### src/rtl/fpu_pkg.sv
// fpu_pkg: opcodes, float field ranges, constants and FSM states
// shared by the 16-bit multi-cycle FP responder and its helpers.
package fpu_pkg;

   localparam logic [2:0] FOP_ADDF = 3'd0;
   localparam logic [2:0] FOP_SUBF = 3'd1;
   localparam logic [2:0] FOP_MULF = 3'd2;
   localparam logic [2:0] FOP_RECF = 3'd3;
   localparam logic [2:0] FOP_ITOF = 3'd4;
   localparam logic [2:0] FOP_FTOI = 3'd5;

   localparam int SIGN_BIT = 15;
   localparam int EXP_HI   = 14;
   localparam int EXP_LO   = 7;
   localparam int MANT_HI  = 6;
   localparam int MANT_LO  = 0;

   localparam int          BIAS = 127;
   localparam logic [14:0] FMAX = 15'h7F7F;

   typedef enum logic [2:0] {
      S_IDLE,
      S_ALIGN,
      S_CALC,
      S_NORM,
      S_RECIP,
      S_DONE
   } fpu_state_e;

   // Pack a normalised result, saturating or flushing out-of-range exponents.
   function automatic logic [15:0] fp_pack(
      input logic              s,
      input logic signed [9:0] e,
      input logic [6:0]        m
   );
      if (e > 10'sd254)
         return {s, FMAX};
      else if (e < 10'sd1)
         return 16'h0000;
      else
         return {s, e[7:0], m};
   endfunction

endpackage

### src/rtl/fpu_recip.sv
// fpu_recip: reciprocal mantissa floor(32768/(128+m))-128 behind start/done.
// FPU_RECIP_TABLE_EN selects a 1-cycle ROM; otherwise an 8-cycle divider.
module fpu_recip
   import fpu_pkg::*;
#(
   parameter string RECIP_FILE = "reciprocal_look.mem"
) (
   input  logic       clk,
   input  logic       reset,
   input  logic       i_start,
   input  logic [6:0] i_mant,
   output logic       o_done,
   output logic [6:0] o_mant
);

`ifdef FPU_RECIP_TABLE_EN
   logic [7:0] r_rom [0:127];
   logic       r_done;
   logic [6:0] r_mant;

   initial begin
      for (int i = 0; i < 128; i++)
         r_rom[i] = 8'((32768 / (128 + i)) - 128);
   end

   always_ff @(posedge clk) begin
      if (reset) begin
         r_done <= 1'b0;
         r_mant <= 7'h00;
      end else begin
         r_done <= i_start;
         if (i_start)
            r_mant <= r_rom[i_mant][MANT_HI:MANT_LO];
      end
   end

   assign o_done = r_done;
   assign o_mant = r_mant;
`else
   logic       r_busy;
   logic       r_done;
   logic [2:0] r_cnt;
   logic [7:0] r_rem;
   logic [7:0] r_d;
   logic [6:0] r_q;
   logic [8:0] w_t;
   logic       w_ge;

   // Remainder stays below the divisor, so one doubled step fits 9 bits.
   assign w_t  = {r_rem, 1'b0};
   assign w_ge = w_t >= {1'b0, r_d};

   always_ff @(posedge clk) begin
      if (reset) begin
         r_busy <= 1'b0;
         r_done <= 1'b0;
         r_cnt  <= 3'd0;
         r_rem  <= 8'h00;
         r_d    <= 8'h00;
         r_q    <= 7'h00;
      end else begin
         r_done <= 1'b0;
         if (i_start) begin
            r_busy <= 1'b1;
            r_cnt  <= 3'd0;
            r_rem  <= 8'h80;
            r_d    <= {1'b1, i_mant};
            r_q    <= 7'h00;
         end else if (r_busy) begin
            r_rem <= w_ge ? 8'(w_t - {1'b0, r_d})
                          : w_t[7:0];
            r_q   <= {r_q[5:0], w_ge};
            r_cnt <= r_cnt + 3'd1;
            if (r_cnt == 3'd7) begin
               r_busy <= 1'b0;
               r_done <= 1'b1;
            end
         end
      end
   end

   assign o_done = r_done;
   assign o_mant = r_q;
`endif

endmodule

### src/rtl/fpu_responder.sv
// fpu_responder: multi-cycle 16-bit FP unit (add/sub/mul/recip/itof/ftoi).
// Build option FPU_RECIP_TABLE_EN picks the ROM reciprocal in fpu_recip.
module fpu_responder
   import fpu_pkg::*;
#(
   parameter int    ALIGN_MAX  = 8,
   parameter string RECIP_FILE = "reciprocal_look.mem"
) (
   input  logic        clk,
   input  logic        reset,
   input  logic        req_valid,
   output logic        req_ready,
   input  logic [2:0]  req_op,
   input  logic [15:0] req_a,
   input  logic [15:0] req_b,
   output logic        resp_valid,
   input  logic        resp_ready,
   output logic [15:0] resp_data,
   output logic        resp_err
);

   localparam logic [7:0]        LP_AMAX = 8'(ALIGN_MAX);
   localparam logic signed [9:0] LP_BIAS = 10'(BIAS);

   fpu_state_e r_state, w_state_nxt;

   logic [2:0]        r_op;
   logic              r_sa, r_sb, r_s;
   logic [7:0]        r_ea, r_eb, r_ma, r_mb;
   logic signed [9:0] r_e;
   logic [15:0]       r_m;
   logic [15:0]       r_data;
   logic              r_err;

   logic [7:0]        w_ea_in, w_eb_in;
   logic              w_ill, w_a_zero;
   logic              w_rstart, w_rdone;
   logic [6:0]        w_rmant;
   logic              w_a_big, w_align_last;
   logic [7:0]        w_diff;
   logic [8:0]        w_sum;
   logic              w_ssign;
   logic [15:0]       w_prod;
   logic signed [9:0] w_mexp;
   logic              w_mzero;
   logic [3:0]        w_fsh;
   logic [14:0]       w_fmag;
   logic [15:0]       w_ftoi;
   logic signed [9:0] w_rexp;

   assign w_ea_in  = req_a[EXP_HI:EXP_LO];
   assign w_eb_in  = req_b[EXP_HI:EXP_LO];
   assign w_ill    = req_op > FOP_FTOI;
   assign w_a_zero = w_ea_in == 8'h00;
   assign w_rstart = (r_state == S_IDLE) && req_valid
                   && (req_op == FOP_RECF) && !w_a_zero;

   fpu_recip #(
      .RECIP_FILE (RECIP_FILE)
   ) u_recip (
      .clk     (clk),
      .reset   (reset),
      .i_start (w_rstart),
      .i_mant  (req_a[MANT_HI:MANT_LO]),
      .o_done  (w_rdone),
      .o_mant  (w_rmant)
   );

   assign w_a_big      = r_ea > r_eb;
   assign w_diff       = w_a_big ? r_ea - r_eb : r_eb - r_ea;
   assign w_align_last = (w_diff <= 8'd1) || (w_diff > LP_AMAX);

   always_comb begin
      w_sum   = 9'h000;
      w_ssign = 1'b0;
      if (r_sa == r_sb) begin
         w_sum   = {1'b0, r_ma} + {1'b0, r_mb};
         w_ssign = r_sa;
      end else if (r_ma >= r_mb) begin
         w_sum   = {1'b0, r_ma - r_mb};
         w_ssign = r_sa;
      end else begin
         w_sum   = {1'b0, r_mb - r_ma};
         w_ssign = r_sb;
      end
   end

   assign w_prod  = 16'(r_ma) * 16'(r_mb);
   assign w_mzero = (r_ea == 8'h00) || (r_eb == 8'h00);
   assign w_mexp  = $signed({2'b00, r_ea})
                  + $signed({2'b00, r_eb}) - LP_BIAS
                  + (w_prod[15] ? 10'sd1 : 10'sd0);

   // Significand scaled by 2^7 so exponents BIAS..BIAS+14 are right shifts.
   assign w_fsh  = 4'(8'(BIAS + 14) - r_ea);
   assign w_fmag = {r_ma, 7'b0} >> w_fsh;

   always_comb begin
      w_ftoi = 16'h0000;
      if (r_ea >= 8'(BIAS + 15))
         w_ftoi = r_sa ? 16'h8000 : 16'h7FFF;
      else if (r_ea >= 8'(BIAS))
         w_ftoi = r_sa ? 16'h0 - {1'b0, w_fmag}
                       : {1'b0, w_fmag};
   end

   assign w_rexp = (r_ma[6:0] == 7'h00 ? 10'sd254 : 10'sd253)
                 - $signed({2'b00, r_ea});

   always_ff @(posedge clk) begin
      if (reset)
         r_state <= S_IDLE;
      else
         r_state <= w_state_nxt;
   end

   always_comb begin
      w_state_nxt = r_state;
      req_ready   = 1'b0;
      resp_valid  = 1'b0;
      unique case (r_state)
         S_IDLE: begin
            req_ready = 1'b1;
            if (req_valid) begin
               if (w_ill)
                  w_state_nxt = S_DONE;
               else if (req_op == FOP_ADDF || req_op == FOP_SUBF)
                  w_state_nxt = S_ALIGN;
               else if (req_op == FOP_MULF || req_op == FOP_FTOI)
                  w_state_nxt = S_CALC;
               else if (req_op == FOP_ITOF)
                  w_state_nxt = S_NORM;
               else
                  w_state_nxt = w_a_zero ? S_DONE : S_RECIP;
            end
         end
         S_ALIGN:
            if (w_align_last) w_state_nxt = S_CALC;
         S_CALC: begin
            if (r_op == FOP_FTOI)
               w_state_nxt = S_DONE;
            else if (r_op == FOP_MULF)
               w_state_nxt = w_mzero ? S_DONE : S_NORM;
            else
               w_state_nxt = (w_sum == 9'h0) ? S_DONE : S_NORM;
         end
         S_NORM:
            if (r_m[15] || r_m == 16'h0) w_state_nxt = S_DONE;
         S_RECIP:
            if (w_rdone) w_state_nxt = S_DONE;
         S_DONE: begin
            resp_valid = 1'b1;
            if (resp_ready) w_state_nxt = S_IDLE;
         end
         default: w_state_nxt = S_IDLE;
      endcase
   end

   always_ff @(posedge clk) begin
      if (reset) begin
         r_op   <= 3'd0;
         r_sa   <= 1'b0;
         r_sb   <= 1'b0;
         r_s    <= 1'b0;
         r_ea   <= 8'h00;
         r_eb   <= 8'h00;
         r_ma   <= 8'h00;
         r_mb   <= 8'h00;
         r_e    <= 10'sd0;
         r_m    <= 16'h0000;
         r_data <= 16'h0000;
         r_err  <= 1'b0;
      end else begin
         unique case (r_state)
            S_IDLE: if (req_valid) begin
               r_op   <= req_op;
               r_sa   <= req_a[SIGN_BIT];
               r_sb   <= req_b[SIGN_BIT] ^ (req_op == FOP_SUBF);
               r_s    <= req_a[SIGN_BIT];
               r_ea   <= w_ea_in;
               r_eb   <= w_eb_in;
               r_ma   <= {w_ea_in != 8'h00, req_a[MANT_HI:MANT_LO]};
               r_mb   <= {w_eb_in != 8'h00, req_b[MANT_HI:MANT_LO]};
               r_e    <= LP_BIAS + 10'sd15;
               r_m    <= req_a[SIGN_BIT] ? 16'h0 - req_a : req_a;
               r_err  <= w_ill || (req_op == FOP_RECF && w_a_zero);
               r_data <= w_ill ? 16'h0000 : {req_a[SIGN_BIT], FMAX};
            end
            S_ALIGN: if (r_ea != r_eb) begin
               if (w_diff > LP_AMAX) begin
                  if (w_a_big) begin
                     r_mb <= 8'h00;
                     r_eb <= r_ea;
                  end else begin
                     r_ma <= 8'h00;
                     r_ea <= r_eb;
                  end
               end else if (w_a_big) begin
                  r_mb <= r_mb >> 1;
                  r_eb <= r_eb + 8'd1;
               end else begin
                  r_ma <= r_ma >> 1;
                  r_ea <= r_ea + 8'd1;
               end
            end
            S_CALC: begin
               if (r_op == FOP_FTOI) begin
                  r_data <= w_ftoi;
               end else if (r_op == FOP_MULF) begin
                  r_data <= 16'h0000;
                  r_s    <= r_sa ^ r_sb;
                  r_e    <= w_mexp;
                  r_m    <= {w_prod[15] ? w_prod[15:8]
                                        : w_prod[14:7], 8'h00};
               end else begin
                  r_data <= 16'h0000;
                  r_s    <= w_ssign;
                  r_e    <= $signed({2'b00, r_ea})
                          + (w_sum[8] ? 10'sd1 : 10'sd0);
                  r_m    <= {w_sum[8] ? w_sum[8:1]
                                      : w_sum[7:0], 8'h00};
               end
            end
            S_NORM: begin
               if (r_m == 16'h0000) begin
                  r_data <= 16'h0000;
               end else if (r_m[15]) begin
                  r_data <= fp_pack(r_s, r_e, r_m[14:8]);
               end else begin
                  r_m <= r_m << 1;
                  r_e <= r_e - 10'sd1;
               end
            end
            S_RECIP: if (w_rdone) begin
               r_data <= fp_pack(r_sa, w_rexp,
                  (r_ma[6:0] == 7'h00) ? 7'h00 : w_rmant);
            end
            default: ;
         endcase
      end
   end

   assign resp_data = r_data;
   assign resp_err  = r_err;

endmodule

### config.mk
export PLATFORM = ihp-sg13g2
export DESIGN_NAME = fpu_responder
export DESIGN_NICKNAME = d
export VERILOG_FILES = /design/src/rtl/fpu_pkg.sv /design/src/rtl/fpu_recip.sv /design/src/rtl/fpu_responder.sv
export SDC_FILE = /design/constraint.sdc
export NUM_CORES = 1
export LEC_CHECK = 0
export BUFFER_PORTS_ARGS = -buffer_cell sg13g2_buf_2
export CAP_MARGIN = 25
export CELL_PAD_IN_SITES_DETAIL_PLACEMENT = 1
export CELL_PAD_IN_SITES_GLOBAL_PLACEMENT = 2
export CORE_ASPECT_RATIO = 2
export CORE_MARGIN = 18
export CORE_UTILIZATION = 35
export CTS_CLUSTER_DIAMETER = 150
export DETAILED_ROUTE_END_ITERATION = 12
export PLACE_DENSITY = 0.87
export SLEW_MARGIN = 25
export SYNTH_ARGS = -nofsm -noshare
export SYNTH_HDL_FRONTEND = slang
export SYNTH_SLANG_ARGS = --single-unit
### constraint.sdc
create_clock -name clk -period 5.19 [get_ports clk]
set_input_delay 0 -clock clk [delete_from_list [all_inputs] [get_ports clk]]
set_output_delay 0 -clock clk [all_outputs]
set_load 0.02 [all_outputs]
# [Word level (Yosys, flattened, before mapping)]
# Cells that the tools add are included.
[classes] n_addsub=18 multipliers=1 n_lt_le_gt_ge=12 eq_ne=29 shift=1 mux=90 bitwise_logic=3 n_reduce_logical=38
[op_table] operator="two-way mux 16 bit" count=20
[op_table] operator="two-way mux 8 bit" count=26
[op_table] operator="case mux 16 bit (4 select lines)" count=1
[op_table] operator="case mux 8 bit (2 select lines)" count=4
[op_table] operator="two-way mux 10 bit" count=5
[op_table] operator="case mux 16 bit (3 select lines)" count=1
[op_table] operator="subtractor 8 bit" count=5
[op_table] operator="two-way mux 3 bit" count=13
[op_table] operator="case mux 10 bit (3 select lines)" count=1
[op_table] operator="zero test 8 bit" count=3
[op_table] operator="AND reduction 4 bit" count=6
[op_table] operator="inequality test 2 bit (second input constant)" count=10
[op_table] operator="adder 8 x 8 -> 9 bit" count=2
[op_table] operator="equality test 3 bit (second input constant)" count=6
[op_table] operator="case mux 3 bit (6 select lines)" count=1
[op_table] operator="adder 8 x 1 -> 8 bit (second input constant)" count=2
[op_table] operator="zero test 16 bit" count=1
[op_table] operator="multiplier 8 x 8 -> 16 bit" count=1
[op_table] operator="nonzero test 8 bit" count=2
[op_table] operator="subtractor 1 x 15 -> 16 bit (first input constant)" count=1
[op_table] operator="subtractor 1 x 16 -> 16 bit (first input constant)" count=1
[op_table] operator="equality test 3 x 2 -> 1 bit (second input constant)" count=5
[op_table] operator="right shift 15 x 4 -> 15 bit" count=1
[op_table] operator="two-way mux 1 bit" count=14
[op_table] operator="other kinds (44)" count=60
[word_totals] register_bits=112 input_bits=39 output_inout_bits=19 word_cells=213

# [Longest topological paths before layout]
# Gate-level depths: netlist of run 1.
[logic_depth] word_depth=8 ltp_mapped=29 mapped_depth_nobuf=19

# [Cells and area by module]
# A second synthesis of run 1 with hierarchy kept.
[hier_totals] hier_cells=2186 area_unflattened_um2=25614.0
[modules_own_cells] mod="fpu_responder" instances=1 cells_each=1994 area_each_um2=22714.7 seq_area_each_um2=4115.1
[modules_own_cells] mod="fpu_recip" instances=1 cells_each=192 area_each_um2=2899.4 seq_area_each_um2=1371.7

# [Worst setup path before layout of run 1]
# No wires, ideal clock.
[synth_timing] kind="reg2reg" from="reg r_mb[6]" to="reg r_e[8]" setup_ns=0.138 arrival_time_ns=3.008 t_required_ns=5.052 setup_slack_ns=2.044 stages_incl_launch_ff=27 path_buffers=8 synth_period_minus_slack_ns=3.146 cell_sequence="dfrbpq_1 buf_2 buf_4 nand4_1 o21ai_1 buf_2 xor2_1 xnor2_1 mux2_1 a22oi_1 buf_1 a221oi_1 or4_1 or4_1 a221oi_1 buf_4 o21ai_1 buf_2 a21o_1 buf_4 nor3_1 a21oi_2 nand3b_1 buf_4 a221oi_1 or4_1 a221oi_1"
[synth_via] elab_chain_cells=7 elab_cells_between_ends=10 cone_classes="3 x add/sub; 1 x mul; 6 x mux"
[synth_rtl] item="start, declared" line="fpu_responder.sv:29" source="logic [7:0] r_ea, r_eb, r_ma, r_mb;"
[synth_rtl] item="start signal, assigned" line="fpu_responder.sv:183" source="r_mb <= {w_eb_in != 8'h00, req_b[MANT_HI:MANT_LO]};"
[synth_rtl] item="start signal, assigned" line="fpu_responder.sv:199" source="r_mb <= r_mb >> 1;"
[synth_rtl] item="branches (longest 4 deep; another with multiplier 8 x 8 -> 16 bit)"
[synth_rtl] item="two-way mux 10 bit *" line="fpu_responder.sv:209" source="end else if (r_op == FOP_MULF) begin"
[synth_rtl] item="two-way mux 10 bit *" line="fpu_responder.sv:207" source="if (r_op == FOP_FTOI) begin"
[synth_rtl] item="case mux 10 bit (3 select lines) *" line="fpu_responder.sv:174" source="unique case (r_state)"
[synth_rtl] item="end signal, assigned" line="fpu_responder.sv:184" source="r_e <= LP_BIAS + 10'sd15;"
[synth_rtl] item="end signal, assigned" line="fpu_responder.sv:212" source="r_e <= w_mexp;"
[synth_rtl] item="end signal, assigned" line="fpu_responder.sv:218" source="r_e <= $signed({2'b00, r_ea})"
[synth_rtl] item="end, declared" line="fpu_responder.sv:30" source="logic signed [9:0] r_e;"
# Every way passes the cells marked *. The select of a mux whose other input is x is not followed.
# A chain may end at the register's enable or synchronous reset.

# [Final worst setup path of run 1]
[layout_timing] from="reg r_mb[2]" to="reg r_e[7]"
# The elaborated chain is that of the path after synthesis.

==> summary.md, run 1 <==
| Metric | Value |
|---|---|
| Register area share after synthesis | 21.1% |
| Synth top area share | 21.1% |
| Commonest cells post-synth | nand2_1 (295), nor2_1 (239), buf_1 (231), o21ai_1 (220), a21oi_1 (174) |
| Final wirelength | 79.9 mm |
| Setup bufs post-CTS | 0 |
| Core Util, Final | 36.9% |
| Worst-Margin Slew | 0.506 ns |
| Largest net degree at the start of global routing | 17 |
| Avg Inst Size Synth | 11.5 um^2 |
| CTS tree | built |
| Cell family with most CP delay | compound AO/OA/AOI/OAI gates |
| F_max | 219 MHz |
| DRT Pass-1 Iters | 4 |
| Critical Path Start Type | register |
| Failing checks | fanout limit |
| Pleak | 2740 nW |
| Post-cts resize count | 0 |
| Design area | 27100 um^2 |
| Clk slew on worst S/H paths | 0.03 ns |
| Total congestion overflow | 0 |
| Psw | 3.28 mW |
| Min cycle time layout | 4.57 ns |
| Seq pwr share | 25.5% |
| Pwr Density | 249 nW/um^2 |
| Sw frac | 48.5% |
| Fraction of layout cells with a size suffix above 1 | 3.42% |
| RSZ-0062 raised after global routing | no |
| Die Y-Extent | 421 um |
| CTS Buf Count | 17 |
| Initial drt markers | 1429 |
| Hold_ws | 0.0283 ns |
| FF+latch area | 5490 um^2 |
| DRT antenna net count | 0 |
| DR WL/cell | 34.1 um |
| Tot GR Track Use | 10.8% |
| CP Max Fanout | 8 |
| Synth warn | 1 |
| Buffers & Inverters on Critical Path | 2 |
| Crit path capture type | register |
| Post-Route Skew | 0.0228 ns |
| Most common cell in the synthesized netlist | nand2_1 |
| Hold Buf Count CTS | 10 |
| Deepest clock path buffer count | 2 |
| Distinct cells, synth | 35 |
| Setup violators final | 0 |
| Count of input and output buffers | 57 |
| Placed Area | 26100 um^2 |
| Max incr delay on CP | 0.32 ns |
| Main synth FF type | dfrbpq_1 |
| Initial antenna violation count | 0 |
| Worst Path Required | 5.26 ns |
| Diodes inserted | 0 |
| Final Hold Viols | 0 |
| Top post-synthesis cells by area | dfrbpq_1 (21%), nand2_1 (8.3%), o21ai_1 (7.7%) |
| Mapped Cells | 2255 |
| Num rows | 101 |
| Combinational share of power | 63.3% |
| Crit path DAT | 4.65 ns |
| Fin crit share | 88.1% |
| Total power | 6.75 mW |
| Routability cong. | 0.525 |
| Hold Path Class | input pin to register |
| #FFs+latches synth | 112 |
| Status | finished, violations left |
| Die Area | 96200 um^2 |
| Vias in the first global route | 15500 |
| Setup ws final | 0.616 ns |
| Critical path type | register to register |
| I/O pin cnt | 58 |
| Clk root buf | buf_16 |
| Fin nets | 2382 |
| Area of the core | 73300 um^2 |
| Die X | 229 um |
| Tapcells | 0 |
| Non-filler instance count after layout | 2341 |
| CTS sink cnt | 112 |
| Initial Utilization | 35.4% |
| First-pass GRT wire length | 118 mm |
| Clock share of power | 11.2% |
| Area grow syn2layout | 4.36% |
| Routed vias | 16700 |
| Via density per instance | 7.13 |
| Int Pwr | 3.47 mW |
| CP Cell Sequence | buf_1 -> buf_2 -> a22oi_1 -> o21ai_1 -> xnor2_1 -> nand3_1 -> a21oi_1 -> o21ai_1 -> a221oi_1 -> nand4_1 -> nand4_1 -> a221oi_1 -> o21ai_1 -> nand2_1 -> a221oi_1 -> nand2_2 -> nand3_1 -> nand3_1 -> o21ai_1 -> nand4_1 -> a221oi_1 |
| Post-route DRC | 0 |
| Slew margin rel. | 79.8% |
| Slew Limit Fails | 0 |
| Worst slack, placed | 0.700 ns |
| Post-synth top area cell | dfrbpq_1 |
| Clock Latency Late Sink | 0.24 ns |
| Max cap viols | 0 |
| CP max-delay cell | a221oi_1 |
| Total negative slack | 0 ns |
| Final HPWL DP | 67.2 mm |
| Peak supply drop | 3.28 mV |
| Cell area after synthesis | 25900 um^2 |
| Pins over their fanout limit | 1 |
| Fillers | 5708 |
| Placed cells | 2314 |
| Multi-input gate area | 17600 um^2 |
| Htree depth | 4 |
==> flip-flops by register name (all words and copies together) (netlist names) <==
signal and cells:
u_recip.r_busy 1, resp_err 1, r_ea 8, u_recip.r_cnt 3, r_m 16, r_op 3
u_recip.o_mant 7, r_mb 8, r_eb 8, r_sb 1, r_state 3, u_recip.r_rem 8
u_recip.r_d 8, resp_data 16, r_s 1, r_sa 1, r_e 10, u_recip.o_done 1
r_ma 8
==> power by group through the flow <==
stage               registers, mW  logic, mW  clock network, mW
floorplan                    1.59       3.23                  0
global placement             1.73       4.07                  0
detailed placement           1.74       4.18                  0
CTS                          1.72       4.21              0.763
global route                 1.75       4.66              0.797
finish                       1.73       4.27              0.754
==> worst reg2reg max path, stage delays in order, from the launching register on <==
cell      delay (ns)
dfrbpq_1        0.30
buf_1           0.21
buf_2           0.17
a22oi_1         0.09
o21ai_1         0.20
xnor2_1         0.19
nand3_1         0.18
a21oi_1         0.27
o21ai_1         0.12
a221oi_1        0.32
nand4_1         0.24
nand4_1         0.17
a221oi_1        0.22
o21ai_1         0.31
nand2_1         0.14
a221oi_1        0.31
nand2_2         0.20
nand3_1         0.09
nand3_1         0.19
o21ai_1         0.09
nand4_1         0.24
a221oi_1        0.19
==> routing by layer <==
metal,track usage (%),vias to the layer above,wire length [um],share of wire [%]
Metal5,0,-,3,0.0038
Metal4,2.25,4,8910,11
Metal3,12.2,845,26300,33
Metal2,30.7,7980,44700,56
Metal1,-,7863,-,-
==> kinds of logic (layout without fill, tap and decap cells) <==
| group | Yosys count | after routing | synth area share, % |
|---|---|---|---|
| simple gates | 977 | 977 | 31.9 |
| mux | 54 | 54 | 3.78 |
| xor+xnor | 150 | 150 | 8.39 |
| other cells | 1 | 112 | 0.0280 |
| compound gates | 592 | 592 | 23.7 |
| flops | 112 | 112 | 21.1 |
| buf+inv | 369 | 344 | 11.1 |
==> final timing paths <==
path | from | to | slack [ns] | cells after the start
worst max-delay path | r_mb[2]$_SDFFE_PP0P_ | r_e[7]$_SDFFE_PP0P_ | 0.62 | 21
worst max register to register | r_mb[2]$_SDFFE_PP0P_ | r_e[7]$_SDFFE_PP0P_ | 0.62 | 21
worst min-delay path | req_op[2] | r_op[2]$_SDFFE_PP0P_ | 0.03 | 3
worst min register to register | r_op[1]$_SDFFE_PP0P_ | r_op[1]$_SDFFE_PP0P_ | 0.31 | 2
==> area by class of cell <==
class / instances / area share [%]
Inverter: 80 / 1.61
Sequential cell: 112 / 20.3
Tie cell: 112 / 3.00
Multi-Input combinational cell: 1773 / 64.9
Clock buffer: 17 / 2.85
Timing Repair Buffer: 247 / 7.34
==> placed cells by master, fill, tap and decap left out <==
cell type,count
a221oi_1,92
o21ai_1,220
nand2b_1,45
or3_1,13
inv_1,79
nor3_2,1
nand3_1,62
and3_1,21
buf_2,58
a22oi_1,61
or2_1,28
nand3b_1,10
a21oi_2,2
mux2_1,54
nand4_1,43
or4_1,9
nand2_1,295
nor2_1,239
dfrbpq_1,112
dlygate4sd3_1,10
xnor2_1,103
a21o_1,43
tiehi,112
nor4_1,23
a21oi_1,174
nor2b_1,47
and4_1,8
buf_1,179
xor2_1,47
inv_2,1
and2_1,62
nand2_2,1
buf_16,17
nor3_1,70
Power figures use the tool's default switching activity.
==> run 2: changes to the inputs <==
--- a/config.mk
+++ b/config.mk
@@ -10,8 +10,8 @@
 export CELL_PAD_IN_SITES_DETAIL_PLACEMENT = 1
 export CELL_PAD_IN_SITES_GLOBAL_PLACEMENT = 2
 export CORE_ASPECT_RATIO = 2
-export CORE_MARGIN = 18
 export CORE_UTILIZATION = 35
+export CTS_BUF_LIST = sg13g2_buf_16
 export CTS_CLUSTER_DIAMETER = 150
 export DETAILED_ROUTE_END_ITERATION = 12
 export PLACE_DENSITY = 0.87
==> run 2 against run 1 <==
Against the previous run: the flow still finishes with violations (fanout limit); clock skew is essentially flat; combinational power hardly changed; die area down 0.67%; sequential power about the same; total power is 0.18% lower; non-clock buffer count rose by 1; critical path type unchanged; largest power group unchanged; highest routed layer unchanged.
==> summary.md, run 2 (same netlist as run 1, synthesis figures left out) <==
| Metric | Value |
|---|---|
| Status | finished, violations left |
| Failing checks | fanout limit |
| DRT antenna net count | 0 |
| First-pass GRT wire length | 118 mm |
| Worst-Margin Slew | 0.507 ns |
| Most frequent cells in the layout | nand2_1 (295), nor2_1 (239), o21ai_1 (220), buf_1 (180), a21oi_1 (174) |
| Routability cong. | 0.520 |
| Post-cts resize count | 0 |
| Via density per instance | 7.28 |
| Slew Limit Fails | 0 |
| Clock Latency Late Sink | 0.24 ns |
| Fin crit share | 85.7% |
| I/O pin cnt | 58 |
| Setup ws final | 0.742 ns |
| Final wirelength | 79.4 mm |
| Clk slew on worst S/H paths | 0.03 ns |
| Hold Path End | r_sb$_SDFFE_PP0P_ |
| Worst Path Required | 5.26 ns |
| Most common cell after layout, fill and taps aside | nand2_1 |
| Hold Path Class | input pin to register |
| Hold Startpoint | req_b[15] |
| Pleak | 2740 nW |
| Count of input and output buffers | 57 |
| CTS sink cnt | 112 |
| CP Max Fanout | 8 |
| Critical path type | register to register |
| R2R setup slack | 0.74 ns |
| Final HPWL DP | 67.1 mm |
| Max cap viols | 0 |
| Cell family with most CP delay | compound AO/OA/AOI/OAI gates |
| CTS Buf Count | 17 |
| Diodes inserted | 0 |
| Crit path DAT | 4.52 ns |
| Total negative slack | 0 ns |
| Initial antenna violation count | 0 |
| F_max | 225 MHz |
| Tot GR Track Use | 10.9% |
| Buffers & Inverters on Critical Path | 2 |
| Post-Route Skew | 0.0227 ns |
| Total congestion overflow | 0 |
| Die Area | 95600 um^2 |
| Vias in the first global route | 15700 |
| Pins over their fanout limit | 1 |
| Num rows | 101 |
| Hold path depth | 4 |
| Critical path startpoint | r_mb[2]$_SDFFE_PP0P_ |
| Routed vias | 17000 |
| Clk root buf | buf_16 |
| Fillers | 5700 |
| Fin nets | 2383 |
| Area grow syn2layout | 4.41% |
| Final Hold Viols | 0 |
| Post-route DRC | 0 |
| DRT Pass-1 Iters | 5 |
| Worst slack, placed | 0.839 ns |
| Initial Utilization | 35.4% |
| Max incr delay on CP | 0.34 ns |
| Slew margin rel. | 79.8% |
| CP Cell Sequence | buf_1 -> buf_1 -> a22oi_1 -> o21ai_1 -> xnor2_1 -> nand3_1 -> a21oi_1 -> o21ai_1 -> a221oi_1 -> nand4_1 -> nand4_1 -> a221oi_1 -> o21ai_1 -> nand2_1 -> a221oi_1 -> nand2_2 -> nand3_1 -> nand3_1 -> o21ai_1 -> nand4_1 -> a221oi_1 |
| Critical R2R Capture | r_e[7]$_SDFFE_PP0P_ |
| R2R cell count | 21 |
| Min cycle time layout | 4.45 ns |
| Crit path capture type | register |
| Largest net degree at the start of global routing | 17 |
| Die Y-Extent | 420 um |
| CP max-delay cell | a221oi_1 |
| Deepest clock path buffer count | 2 |
| Die X | 228 um |
| Fraction of layout cells with a size suffix above 1 | 3.37% |
| Htree depth | 4 |
| Critical Path Start Type | register |
| Setup violators final | 0 |
| Initial drt markers | 1582 |
| Tapcells | 0 |
| RSZ-0062 raised after global routing | no |
| Area of the core | 73300 um^2 |
| CTS tree | built |
| DR WL/cell | 33.9 um |
| Pwr Density | 249 nW/um^2 |
| Peak supply drop | 5.46 mV |
| Worst r2r src | r_mb[2]$_SDFFE_PP0P_ |
## run 2: cell types whose count changed in the layout (fill, tap and decap cells not counted), sizes merged
cell / change
dlygate4sd3: +1
## run 2: per-layer routing
metal	part of all wire [%]	vias up	track usage [%]	wire, um
Metal1	-	7878	-	-
Metal2	54	8120	31.3	43100
Metal3	33	1033	12.2	26300
Metal4	13	8	1.98	10000
Metal5	0.028	-	0	22
## run 2: final cells by class
| type | count | area [um^2] | area share [%] |
|---|---|---|---|
| tie | 112 | 813 | 3.00 |
| sequential | 112 | 5490 | 20.3 |
| timing repair buffer | 248 | 2000 | 7.39 |
| clock buffer | 17 | 771 | 2.85 |
| multi-input combinational | 1773 | 17600 | 64.9 |
| inverter | 80 | 437 | 1.61 |
## run 2: where the power goes
group	total, mW	switching, mW	internal (mW)
Combinational	4.28	2.79	1.49
Clock	0.750	0.275	0.473
Sequential	1.71	0.203	1.50
## run 2: worst max path at each step
stage | to | slack (ns) | cells after the start
3_3_place_gp | r_e[7]$_SDFFE_PP0P_ | 1.02 | 21
4_1_cts | r_e[5]$_SDFFE_PP0P_ | 0.84 | 21
5_1_grt | r_e[7]$_SDFFE_PP0P_ | 0.42 | 21
3_5_place_dp | r_e[7]$_SDFFE_PP0P_ | 0.84 | 21
6_report | r_e[7]$_SDFFE_PP0P_ | 0.74 | 21
2_1_floorplan | r_e[8]$_SDFFE_PP0P_ | 2.04 | 26
## run 2: worst reg2reg max path, stage by stage, from the launching register on
cell	delay [ns]
dfrbpq_1	0.25
buf_1	0.16
buf_1	0.18
a22oi_1	0.11
o21ai_1	0.21
xnor2_1	0.17
nand3_1	0.17
a21oi_1	0.28
o21ai_1	0.12
a221oi_1	0.34
nand4_1	0.28
nand4_1	0.16
a221oi_1	0.22
o21ai_1	0.29
nand2_1	0.13
a221oi_1	0.26
nand2_2	0.21
nand3_1	0.09
nand3_1	0.17
o21ai_1	0.08
nand4_1	0.24
a221oi_1	0.17
## run 2: metrics by stage
| stage | std cells | power [mW] | instance area, um^2 | utilization (%) | hold slack (ns) |
|---|---|---|---|---|---|
| 3_3_place_gp | 2314 | 5.80 | 26100 | 35.7 | 0.216 |
| 3_5_place_dp | 2314 | 5.91 | 26100 | 35.7 | 0.221 |
| 5_1_grt | 2342 | 7.21 | 27100 | 37.0 | 0.0150 |
| 2_1_floorplan | 2366 | 4.82 | 26800 | - | 0.106 |
| 6_report | 2342 | 6.74 | 27100 | 37.0 | 0.0282 |
| 4_1_cts | 2342 | 6.70 | 27100 | 37.0 | 0.0225 |
## run 2: what timing repair did
action                    4_1_cts  5_1_grt
hold buffers                   11        0
setup buffers                   0        0
hold endpoints to repair       15        0
